File: src/rtl/dds_pkg.sv
// Shared constants, quadrant encodings and the pipeline tag type for the
// DDS phase sequencer and any other consumer of the quarter-wave CORDIC core.
package dds_pkg;

   localparam int PHASE_W  = 8;    // sample phase resolution (bits)
   localparam int QW_PTS   = 64;   // quarter-wave points; legal core addresses 0..QW_PTS
   localparam int CORE_LAT = 9;    // CORDIC core address-to-value latency (cycles)

   // Quadrant of a PHASE_W-bit phase (its top two bits)
   typedef enum logic [1:0] {
      Q0 = 2'd0,
      Q1 = 2'd1,
      Q2 = 2'd2,
      Q3 = 2'd3
   } quad_e;

   // Side-band information that travels alongside a core lookup
   typedef struct packed {
      logic               valid;
      logic               neg;
      logic [PHASE_W-1:0] phase;
   } tag_t;

   function automatic quad_e phase_quad(input logic [PHASE_W-1:0] p);
      return quad_e'(p[PHASE_W-1 -: 2]);
   endfunction

   // Lower half of the wave: the core magnitude must be negated
   function automatic logic quad_neg(input quad_e q);
      return (q == Q2) || (q == Q3);
   endfunction

   // Falling quarters: the quarter-wave table is read backwards
   function automatic logic quad_mirror(input quad_e q);
      return (q == Q1) || (q == Q3);
   endfunction

endpackage

File: src/rtl/dds_tag_pipe.sv
// Parameterised-depth shift register of CORDIC lookup tags. It advances every
// cycle so that its output lines up with the value returned by the core.
module dds_tag_pipe
   import dds_pkg::*;
#(
   parameter int DEPTH = dds_pkg::CORE_LAT
) (
   input  logic clk_i,
   input  logic rst_ni,
   input  logic clr_i,
   input  tag_t tag_i,
   output tag_t tag_o
);

   generate
      for (genvar gi = 0; gi < DEPTH; gi++) begin : g_stage
         tag_t stage_q;
         tag_t stage_d;

         if (gi == 0) begin : g_head
            assign stage_d = tag_i;
         end else begin : g_link
            assign stage_d = g_stage[gi-1].stage_q;
         end

         // One tag stage; a clear drops everything that is in flight
         always_ff @(posedge clk_i or negedge rst_ni) begin
            if (!rst_ni) begin
               stage_q <= '0;
            end else if (clr_i) begin
               stage_q <= '0;
            end else begin
               stage_q <= stage_d;
            end
         end
      end
   endgenerate

   assign tag_o = g_stage[DEPTH-1].stage_q;

endmodule

File: src/rtl/dds_cordic_sequencer.sv
// DDS phase-accumulator controller for the quarter-wave CORDIC sine core:
// advances the phase, folds it onto the 0..64 table address, carries the
// quadrant sign through the core latency and rebuilds a signed full-wave sample.
module dds_cordic_sequencer #(
   parameter int ACC_W    = 16,
   parameter int CORE_LAT = 9,
   parameter int ADDR_W   = 7,
   parameter int VAL_W    = 7
) (
   input  logic              CLK,
   input  logic              RESET,
   input  logic              en,
   input  logic              clr,
   input  logic              freq_ld,
   input  logic [ACC_W-1:0]  freq_word,
   input  logic [7:0]        phase_off,
   output logic [ADDR_W-1:0] cordic_addr,
   input  logic [VAL_W-1:0]  cordic_value,
   output logic [VAL_W:0]    sine_out,
   output logic              sine_valid,
   output logic [7:0]        phase_out
);

   import dds_pkg::*;

   // Accumulator, frequency word and core address
   logic [ACC_W-1:0]   acc_q, acc_d;
   logic [ACC_W-1:0]   freq_q, freq_d;
   logic [ADDR_W-1:0]  addr_q, addr_d;

   // Phase fold
   logic [PHASE_W-1:0] phase_c;
   quad_e              quad_c;
   logic               neg_c;
   logic [ADDR_W-1:0]  idx_c;
   logic [ADDR_W-1:0]  fold_addr_c;

   // Tag pipeline
   tag_t               tag_in_c;
   tag_t               tag_out_c;

   // Output stage
   logic [VAL_W:0]     mag_c;
   logic [VAL_W:0]     signed_mag_c;
   logic [VAL_W:0]     sine_q, sine_d;
   logic               valid_q, valid_d;
   logic [PHASE_W-1:0] phase_out_q, phase_out_d;

   // Sample phase = accumulator top byte plus the static offset, mod 256
   assign phase_c     = acc_q[ACC_W-1 -: PHASE_W] + phase_off;
   assign quad_c      = phase_quad(phase_c);
   assign neg_c       = quad_neg(quad_c);
   assign idx_c       = ADDR_W'(phase_c[PHASE_W-3:0]);
   // Mirrored quarters read 64-i so the address stays within 0..64
   assign fold_addr_c = quad_mirror(quad_c) ? (ADDR_W'(QW_PTS) - idx_c) : idx_c;

   // Accumulator/address next state; clr wins over en, freq loads independently
   always_comb begin
      acc_d  = acc_q;
      addr_d = addr_q;
      freq_d = freq_ld ? freq_word : freq_q;
      if (clr) begin
         acc_d  = '0;
         addr_d = '0;
      end else if (en) begin
         acc_d  = acc_q + freq_q;
         addr_d = fold_addr_c;
      end
   end

   // Phase state registers
   always_ff @(posedge CLK or negedge RESET) begin
      if (!RESET) begin
         acc_q  <= '0;
         freq_q <= '0;
         addr_q <= '0;
      end else begin
         acc_q  <= acc_d;
         freq_q <= freq_d;
         addr_q <= addr_d;
      end
   end

   // Tag issued alongside every address; a disabled cycle inserts a bubble
   always_comb begin
      tag_in_c       = '0;
      tag_in_c.valid = en & ~clr;
      tag_in_c.neg   = neg_c;
      tag_in_c.phase = phase_c;
   end

   dds_tag_pipe #(
      .DEPTH (CORE_LAT)
   ) u_tag_pipe (
      .clk_i  (CLK),
      .rst_ni (RESET),
      .clr_i  (clr),
      .tag_i  (tag_in_c),
      .tag_o  (tag_out_c)
   );

   // Zero-extend before negating so +127 maps to -127 and 0 never becomes -0
   assign mag_c        = {1'b0, cordic_value};
   assign signed_mag_c = tag_out_c.neg ? (~mag_c + 1'b1) : mag_c;

   // Output next state: capture only valid aligned tags, otherwise hold
   always_comb begin
      valid_d     = 1'b0;
      sine_d      = sine_q;
      phase_out_d = phase_out_q;
      if (!clr && tag_out_c.valid) begin
         valid_d     = 1'b1;
         sine_d      = signed_mag_c;
         phase_out_d = tag_out_c.phase;
      end
   end

   // Output sample registers
   always_ff @(posedge CLK or negedge RESET) begin
      if (!RESET) begin
         valid_q     <= 1'b0;
         sine_q      <= '0;
         phase_out_q <= '0;
      end else begin
         valid_q     <= valid_d;
         sine_q      <= sine_d;
         phase_out_q <= phase_out_d;
      end
   end

   assign cordic_addr = addr_q;
   assign sine_out    = sine_q;
   assign sine_valid  = valid_q;
   assign phase_out   = phase_out_q;

endmodule

File: config.mk
export PLATFORM = asap7
export DESIGN_NAME = dds_cordic_sequencer
export DESIGN_NICKNAME = d
export VERILOG_FILES = /design/src/rtl/dds_pkg.sv /design/src/rtl/dds_tag_pipe.sv /design/src/rtl/dds_cordic_sequencer.sv
export SDC_FILE = /design/constraint.sdc
export NUM_CORES = 1
export LEC_CHECK = 0
export BUFFER_PORTS_ARGS = -buffer_cell BUFx4_ASAP7_75t_R
export CAP_MARGIN = 15
export CORE_ASPECT_RATIO = 0.6
export CORE_UTILIZATION = 45
export CORNER = WC
export DETAILED_ROUTE_END_ITERATION = 10
export PLACE_DENSITY = 0.7
export SLEW_MARGIN = 20
export SYNTH_ARGS = -nofsm -noshare
export SYNTH_HDL_FRONTEND = slang
export SYNTH_SLANG_ARGS = --single-unit
File: constraint.sdc
# times in ps, capacitances in fF
create_clock -name CLK -period 1200 [get_ports CLK]
set_input_delay 60 -clock CLK [delete_from_list [all_inputs] [get_ports CLK]]
set_output_delay 60 -clock CLK [all_outputs]
set_load 0.5 [all_outputs]
==> flow_summary_export.csv, run 1 <==
group,metric,value,unit
placement,dp.cells,882,
setup_path,arrival,686,ps
route,wl,1720,µm
clocking,clk_latency,124,ps
setup_path,r2r_end,"cordic_addr[5]$_DFFE_PN0P_",
logic_synthesis,ys_async_sr_fraction,100,%
sta,period_share,48.4,%
setup_path,crit_slowest_cell,"NAND2x1",
flow_run,cap_viol_max_count,0,
grt,track_usage,7.70,%
sta,skew,7.59,ps
clocking,cts_made_buffers,17,
setup_path,rrSetupSlack,621,ps
setup_path,cp-end-kind,"register",
sta,worst_pin_slew,228,ps
setup_path,start_kind,"primary input",
clocking,root_buffer,"BUFx4",
sta,finalSetupTns,0,ps
route,drcViolationCount,0,
finish,drive_above_1_share,30.6,%
setup_path,cpPeakStageDelay,132,ps
logic_synthesis,netlist.area_leader.share,52.0,%
route,antenna_left,0,
floorplanning,die-area,287,µm²
finish,fin_cells,954,
floorplanning,die_y,13.5,µm
clocking,cts_hold_buf,40,
setup_path,setup.worst_path.end,"acc_q[14]$_DFFE_PN0P_",
logic_synthesis,ys_seq_elements,137,
power,p_leak,1.08,µW
grt,grt_pass1_wl,2850,µm
sta,fmax,1.72,GHz
setup_path,cp-startpoint,"clr",
logic_synthesis,synth-adder-area-share,1.99,%
worst_hold_path,hp-class,"primary input to asynchronous set/reset pin",
logic_synthesis,synth-xor-area-share,5.99,%
logic_synthesis,ys_warn_count,1,
power,finalPower,264,µW
route,viasPerCell,6.70,
finish,syn2layout_area_growth,20.8,%
floorplanning,die_w,21.2,µm
finish,antenna_cells,0,
setup_path,worstSetupPathType,"primary input to register",
outcome,status,"finished, final reports clean",
finish,final_cell_mix,"DFFASRHQNx1 (137), TIEHIx1 (137), NOR2x1 (102)",
floorplanning,core_area,217,µm²
finish,fin_util,55.5,%
clocking,clk_path_buf_depth,2,
clocking,postCtsSetupBuffers,0,
placement,io_buffers,59,
route,detail_route.iter0.violations,209,
logic_synthesis,ys.flop_type,"DFFASRHQNx1",
logic_synthesis,synth_compound_area_share,13.2,%
floorplanning,start_util,45.9,%
placement,dp_hpwl,1210,µm
floorplanning,ios,60,
setup_path,path_cells,"BUFx2 -> BUFx4 -> INVx1 -> NAND2x1 -> INVx1 -> AND3x1 -> NAND3x1 -> NAND2x1 -> OR3x1",
sta,setup_viol,0,
logic_synthesis,netlist_top_cells_area,"DFFASRHQNx1 (52%), NOR2x1 (8.9%), OA21x2 (3.1%)",
route,avgRoutedWirePerCell,1.80,µm
clocking,cts_resized,0,
logic_synthesis,synth_cell_type_count,37,
clocking,numClockSinks,137,
route,vias,6390,
sta,period_needed,581,ps
grt,grt-ovfl-total,0,
clocking,path_clk_slew,23,ps
grt,first_global_vias,6013,
finish,fillers,1078,
floorplanning,placementRows,42,
logic_synthesis,synthesis.area,99.8,µm²
power,ir_drop,0.000849,V
sta,hold-worst-slack,12.9,ps
sta,rsz0062_at_grt,"false",
sta,hold_violations,0,
clocking,htreeDepth,4,
placement,place_congestion,0.558,
setup_path,crit_fanout,25,
logic_synthesis,seq_area_frac_synth,52.0,%
sta,finalMaxSlewViolations,0,
grt,grt_max_degree,61,
finish,layout.nets,896,
power,power_density,2190,nW/µm²
route,drtPass1Iterations,3,
setup_path,critPathRequiredTime,1305,ps
logic_synthesis,synth_comb_area_leader,"simple AND/OR/NAND/NOR gates",
setup_path,ff2ff_path_depth,9,
sta,slew_headroom,28.7,%
logic_synthesis,synth_area_leader_cell,"DFFASRHQNx1",
clocking,cts_tree,"done",
logic_synthesis,synth.avg_cell_area,0.157,µm²
logic_synthesis,netlist_instances,634,
setup_path,reg2reg_from,"acc_q[8]$_DFFE_PN0P_",
logic_synthesis,synth_simple_gate_area_share,21.8,%
layer usage:
layer / vias to the layer above / track usage (%) / routed length, µm
M5: 0 / 2.10 / 43
M6: 0 / 0 / 0
M2: 3613 / 18.1 / 693
M1: 2396 / - / -
M4: 54 / 3.00 / 169
M7: - / 0 / 0
M3: 327 / 14.7 / 815
worst min path at each step:
stage	endpoint	slack, ps
4_1_cts	sine_out[0]$_DFFE_PN0P_	3
2_1_floorplan	acc_q[0]$_DFFE_PN0P_	32
3_5_place_dp	u_tag_pipe.g_stage[5].stage_q[8]$_DFF_PN0_	72
3_3_place_gp	u_tag_pipe.g_stage[7].stage_q[2]$_DFF_PN0_	71
5_1_grt	sine_out[2]$_DFFE_PN0P_	6
6_report	u_tag_pipe.g_stage[7].stage_q[0]$_DFF_PN0_	13
area by class of cell:
cell class | count | area [µm²] | share of cell area (%)
tap | 84 | 2.45 | 2.03
multi-input combinational | 408 | 43.0 | 35.6
timing repair buffer | 103 | 9.35 | 7.75
tie | 137 | 5.99 | 4.97
clock inverter | 11 | 1.68 | 1.39
inverter | 54 | 2.38 | 1.97
sequential | 137 | 51.9 | 43.1
clock buffer | 20 | 3.85 | 3.19
stage by stage:
step | setup WS (ps) | cell area (µm²)
2_1_floorplan | 656 | 106
3_3_place_gp | 550 | 112
3_5_place_dp | 533 | 112
4_1_cts | 622 | 121
5_1_grt | 593 | 121
6_report | 619 | 121
power breakdown:
| part | internal [µW] | total [µW] | switching (µW) |
|---|---|---|---|
| clock | 56.2 | 101 | 44.6 |
| combinational | 36.5 | 71.3 | 34.1 |
| sequential | 82.1 | 92.1 | 9.75 |
cell families (layout without fill, tap and decap cells):
group                      after synthesis  in the layout
and+or+nand+nor                        239            239
buffers and inverters                   88            188
other                                    1            137
DFF                                    137            137
AOI/OAI and AO/OA                      118            118
xor gates and xnor gates                37             37
adders and majority gates               14             14
critical path, delay by kind of cell:
family / cells / cell delay (ps)
and+or+nand+nor: 5 / 290
buffers and inverters: 4 / 320
registers in the layout, indices dropped and copies added (netlist names):
name,flops
u_tag_pipe.g_stage.stage_q,72
acc_q,16
freq_q,16
u_tag_pipe.tag_o,9
phase_out,8
sine_out,8
cordic_addr,7
sine_valid,1
synthesized netlist by cell type (2+ instances only):
library cell and instances:
NAND2x1 32, AO22x1 2, OAI22x1 2, INVx1 53, AND2x2 23, OR4x1 6
NOR3x1 2, AO21x1 32, AND3x1 21, AO221x1 6, AO32x1 4, BUFx2 34
XNOR2x1 3, OR3x1 14, AND4x1 15, MAJx2 12, AOI22x1 2, XOR2x2 16
DFFASRHQNx1 137, OR2x2 16, NOR2x1 102, OA21x2 30, OR5x1 3, AOI21x1 11
OAI21x1 10, XNOR2x2 18, AOI211x1 2, FAx1 2, NAND3x1 5, OA211x2 12
No activity file was read; power rests on OpenSTA's default activity.
==> run 2, diff against run 1 <==
--- a/config.mk
+++ b/config.mk
@@ -11,7 +11,7 @@
 export CORE_UTILIZATION = 45
 export CORNER = WC
 export DETAILED_ROUTE_END_ITERATION = 10
-export PLACE_DENSITY = 0.7
+export PLACE_DENSITY = 0.72
 export SLEW_MARGIN = 20
 export SYNTH_ARGS = -nofsm -noshare
 export SYNTH_HDL_FRONTEND = slang
==> constraint.sdc (replaced) <==
# times in ps, capacitances in fF
create_clock -name CLK -period 524 [get_ports CLK]
set_input_delay 26.2 -clock CLK [delete_from_list [all_inputs] [get_ports CLK]]
set_output_delay 26.2 -clock CLK [all_outputs]
set_load 0.5 [all_outputs]
==> run 2 against run 1 <==
Effect of this change:
- routed wire length up 8.4%
- total power up 140%
- worst hold slack worse by 6.4 ps
- critical path depth down 2
- via count up 7.8%
- clock skew up 1.2 ps
- sequential power up 120%
- largest power group unchanged
==> flow_summary_export.csv, run 2 (synthesis results as in run 1) <==
group,metric,value,unit
power,finalPower,628,µW
finish,antenna_cells,0,
grt,grt_pass1_wl,2970,µm
route,detail_route.iter0.violations,222,
sta,hold-worst-slack,6.49,ps
sta,fmax,1.92,GHz
grt,track_usage,8.17,%
sta,hold_violations,0,
sta,rsz0062_at_grt,"true",
clocking,clk_path_buf_depth,2,
grt,m4_usage,3.14,%
setup_path,critPathRequiredTime,636,ps
clocking,numClockSinks,137,
placement,place_congestion,0.556,
floorplanning,die-area,287,µm²
power,p_comb_share,30.0,%
route,wl,1870,µm
route,vias,6887,
setup_path,worstSetupPathType,"register to register",
clocking,cts_made_buffers,17,
floorplanning,core_area,217,µm²
power,power_density,4930,nW/µm²
finish,fin_util,58.6,%
finish,layout.nets,976,
finish,final_cell_mix,"DFFASRHQNx1 (137), TIEHIx1 (137), BUFx2 (116)",
finish,fillers,1086,
finish,drive_above_1_share,36.7,%
outcome,status,"finished, final reports clean",
flow_run,cap_viol_max_count,0,
sta,finalMaxSlewViolations,0,
route,avgRoutedWirePerCell,1.80,µm
route,drtPass1Iterations,3,
worst_hold_path,hp-class,"primary input to register",
setup_path,crit_fanout,3,
finish,syn2layout_area_growth,27.6,%
floorplanning,die_w,21.2,µm
clocking,path_clk_slew,24,ps
route,antenna_left,0,
finish,largest_reg_flops,72,
setup_path,arrival,633,ps
grt,first_global_vias,5971,
route,dr_wl_m4,249,µm
floorplanning,placementRows,42,
floorplanning,die_y,13.5,µm
grt,grt_max_degree,78,
placement,placed_cell_area,115,µm²
sta,setup_viol,0,
grt,m3_usage,13.8,%
route,m2_length,780,µm
placement,io_buffers,59,
sta,period_needed,521,ps
power,p_leak,1.18,µW
setup_path,cp-end-kind,"register",
route,route.m3.wl,801,µm
power,power_frac_seq,32.3,%
finish,regMostFlops,"u_tag_pipe.g_stage.stage_q",
sta,worst_pin_slew,277,ps
placement,dp_hpwl,1230,µm
sta,finalSetupTns,0,ps
power,pwr-share-clk,37.7,%
setup_path,start_kind,"register",
finish,top_regs,"u_tag_pipe.g_stage.stage_q (72), acc_q (16), freq_q (16)",
clocking,root_buffer,"BUFx4",
grt,use_m2,21.8,%
floorplanning,start_util,45.9,%
clocking,htreeDepth,4,
power,ir_drop,0.00223,V
clocking,clk_latency,126,ps
route,viasPerCell,6.65,
sta,period_share,99.5,%
power,internal-power,406,µW
floorplanning,ios,60,
sta,slew_headroom,13.4,%
grt,grt-ovfl-total,0,
clocking,cts_tree,"done",
power,p_sw_share,35.2,%
grt,busiest_layer,"M2",
finish,fin_area,127,µm²
route,drcViolationCount,0,
power,p_sw,221,µW
sta,skew,8.78,ps
-- run 2: path summary, 6_finish.rpt --
| check | start | to | slack (ps) | depth (start not counted) |
|---|---|---|---|---|
| setup / recovery | acc_q[1]$_DFFE_PN0P_ | acc_q[15]$_DFFE_PN0P_ | 3 | 7 |
| hold / removal | phase_off[3] | u_tag_pipe.g_stage[0].stage_q[4]$_DFF_PN0_ | 6 | 4 |
| setup reg to reg | acc_q[1]$_DFFE_PN0P_ | acc_q[15]$_DFFE_PN0P_ | 3 | 7 |
| hold reg to reg | u_tag_pipe.g_stage[3].stage_q[4]$_DFF_PN0_ | u_tag_pipe.g_stage[4].stage_q[4]$_DFF_PN0_ | 63 | 1 |
| max in group asynchronous | RESET | u_tag_pipe.g_stage[0].stage_q[5]$_DFF_PN0_ | 423 | 5 |
| min in group asynchronous | RESET | u_tag_pipe.g_stage[0].stage_q[2]$_DFF_PN0_ | 7 | 5 |
-- run 2: layout make-up --
| type | instances | area (µm²) | share of cell area (%) |
|---|---|---|---|
| Sequential cell | 137 | 51.9 | 40.8 |
| Multi-Input combinational cell | 409 | 43.4 | 34.0 |
| Timing Repair Buffer | 182 | 15.4 | 12.1 |
| Tie cell | 137 | 5.99 | 4.71 |
| Clock buffer | 18 | 3.44 | 2.70 |
| Tap cell | 84 | 2.45 | 1.92 |
| Inverter | 54 | 2.41 | 1.89 |
| Clock inverter | 14 | 2.39 | 1.88 |
-- run 2: power groups by stage --
stage          logic [µW]  clock network (µW)  registers (µW)
6_report              189                 236             203
5_1_grt               198                 248             204
4_1_cts               184                 240             203
3_5_place_dp          173                   0             207
3_3_place_gp          172                   0             207
2_1_floorplan         136                   0             204
-- run 2: worst max-delay path: stages, from the launching register on --
cell	delay, ps
DFFASRHQNx1	108
OA211x2	70
OR3x1	58
OA211x2	59
OR4x1	58
OA211x2	65
AND4x1	32
OR4x1	59
-- run 2: metal layers --
layer,vias up,share of wire [%]
M7,-,0
M6,0,0
M5,0,1.8
M4,41,13
M3,448,43
M2,3842,42
M1,2556,-
-- run 2: timing repair --
action                     in CTS  in global routing
setup endpoints to repair       3                 14
hold buffers                   71                  1
setup buffers                   5                  8
gates cloned                    0                  1
hold endpoints to repair      111                  1
pin swaps                       2                 16
-- run 2: metrics by stage --
stage                     std cells  setup WS (ps)
final                          1035           2.78
after global routing           1035          -9.30
after CTS                      1025           1.31
after detailed placement        917           4.72
after global placement          917           4.48
after floorplan                 770          -7.62
==> run 3, diff against run 2 <==
--- a/config.mk
+++ b/config.mk
@@ -8,10 +8,10 @@
 export BUFFER_PORTS_ARGS = -buffer_cell BUFx4_ASAP7_75t_R
 export CAP_MARGIN = 15
 export CORE_ASPECT_RATIO = 0.6
-export CORE_UTILIZATION = 45
+export CORE_UTILIZATION = 54
 export CORNER = WC
 export DETAILED_ROUTE_END_ITERATION = 10
-export PLACE_DENSITY = 0.72
+export PLACE_DENSITY = 0.83
 export SLEW_MARGIN = 20
 export SYNTH_ARGS = -nofsm -noshare
 export SYNTH_HDL_FRONTEND = slang
==> run 3 against run 2 <==
Effect of this change:
- count of clock-buffer cells in the layout unchanged
- critical path depth unchanged
- register-to-register slack worse by 2 ps
- largest cell class unchanged
==> flow_summary_export.csv, run 3 (synthesis results as in run 1) <==
group,metric,value,unit
flow_run,cap_viol_max_count,0,
outcome,status,"finished, final reports clean",
sta,setup_viol,0,
clocking,root_buffer,"BUFx4",
clocking,path_clk_slew,25,ps
setup_path,reg2reg_from,"freq_q[3]$_DFFE_PN0P_",
sta,finalSetupTns,0,ps
setup_path,arrival,635,ps
sta,slew_headroom,37.4,%
setup_path,setup.worst_path.end,"acc_q[15]$_DFFE_PN0P_",
sta,finalWorstSetupSlack,1.16,ps
floorplanning,placementRows,38,
power,power_density,4980,nW/µm²
floorplanning,die-area,245,µm²
sta,rsz0062_at_grt,"true",
power,p_leak,1.18,µW
route,avgRoutedWirePerCell,1.86,µm
clocking,cts_made_buffers,17,
sta,worst_pin_slew,200,ps
placement,place_ws,-1.41,ps
clocking,clk_latency,125,ps
sta,fmax,1.91,GHz
setup_path,start_kind,"register",
finish,syn2layout_area_growth,27.8,%
route,drtPass1Iterations,3,
finish,ff_latch_area,51.9,µm²
route,wl,1910,µm
setup_path,cp-startpoint,"freq_q[3]$_DFFE_PN0P_",
route,vias,7038,
placement,dp.cells,909,
finish,fin_util,71.1,%
grt,grt-ovfl-total,0,
clocking,htreeDepth,4,
finish,fin_cells,1031,
finish,antenna_cells,0,
setup_path,cp-end-kind,"register",
route,antenna_left,0,
grt,m4_usage,3.20,%
sta,skew,8.50,ps
setup_path,crit_fanout,4,
sta,hold_violations,0,
grt,use_m2,23.4,%
clocking,numClockSinks,137,
finish,multi_input_area,43.2,µm²
clocking,clk_path_buf_depth,2,
floorplanning,die_w,19.6,µm
worst_hold_path,hold_path_depth,5,
finish,largest_reg_flops,72,
grt,grt_pass1_wl,3080,µm
worst_hold_path,hp-class,"primary input to register",
grt,busiest_layer,"M2",
setup_path,worstSetupPathType,"register to register",
floorplanning,ios,60,
setup_path,r2r_end,"acc_q[15]$_DFFE_PN0P_",
placement,dp_hpwl,1270,µm
grt,grt_max_degree,78,
power,finalPower,635,µW
placement,place_congestion,0.583,
setup_path,ff2ff_path_depth,7,
setup_path,rrSetupSlack,1,ps
route,drcViolationCount,0,
grt,m3_usage,19.7,%
finish,regMostFlops,"u_tag_pipe.g_stage.stage_q",
setup_path,critPathRequiredTime,636,ps
route,detail_route.iter0.violations,227,
sta,finalMaxSlewViolations,0,
floorplanning,start_util,55.6,%
sta,period_needed,523,ps
grt,first_global_vias,6435,
route,viasPerCell,6.83,
finish,drive_above_1_share,36.9,%
clocking,cts_tree,"done",
power,ir_drop,0.00233,V
floorplanning,core_area,180,µm²
finish,fillers,786,
floorplanning,die_y,12.5,µm
sta,period_share,99.8,%
finish,final_cell_mix,"DFFASRHQNx1 (137), TIEHIx1 (137), BUFx2 (121)",
finish,layout.nets,980,
grt,track_usage,9.83,%
finish,top_regs,"u_tag_pipe.g_stage.stage_q (72), acc_q (16), freq_q (16)",
placement,io_buffers,59,
-- run 3: worst min path at each step --
stage / slack (ps) / start / to
global placement: 68 / clr / u_tag_pipe.g_stage[0].stage_q[8]$_DFF_PN0_
floorplan: -2 / RESET / acc_q[0]$_DFFE_PN0P_
global route: 1 / cordic_value[5] / sine_out[5]$_DFFE_PN0P_
finish: 3 / cordic_value[3] / sine_out[3]$_DFFE_PN0P_
CTS: 0.5 / cordic_value[3] / sine_out[3]$_DFFE_PN0P_
detailed placement: 68 / clr / u_tag_pipe.g_stage[0].stage_q[8]$_DFF_PN0_
-- run 3: per-layer routing --
layer | share of wire [%] | routed length, µm
M2 | 36 | 680
M3 | 50 | 953
M4 | 13 | 246
M5 | 1.7 | 33
M6 | 0 | 0
M7 | 0 | 0
-- run 3: stage by stage --
stage	area [µm²]	hold WS (ps)
after floorplan	106	-2.05
after global placement	115	67.8
after detailed placement	115	67.9
after CTS	126	0.508
after global routing	128	1.07
final	128	3.01
-- run 3: layout make-up --
type                       count  area share, %
clock buffer                  18           2.78
clock inverter                14           2.05
inverter                      54           1.89
multi-input combinational    409           33.9
sequential                   137           40.7
tap                           76           1.74
tie                          137           4.70
timing repair buffer         186           12.3
-- run 3: worst max-delay path, stage by stage (launching register included) --
cell and delay (ps):
DFFASRHQNx1 116, OA22x2 57, OR4x1 59, OA211x2 63, OR4x1 59, OA211x2 64, AND4x1 32, OR4x1 58
-- run 3: report_power, final --
part	switching (µW)	internal, µW
combinational	93.8	97.6
clock	114	126
sequential	14.7	188
total	223	411
-- run 3: repair_timing --
item | 4_1_cts | 5_1_grt
hold endpoints to repair | 114 | 0
cloned | 1 | 0
hold buffers | 74 | 0
endpoints found under the setup margin | 4 | 14
setup buffers | 1 | 14
pin swaps | 2 | 15
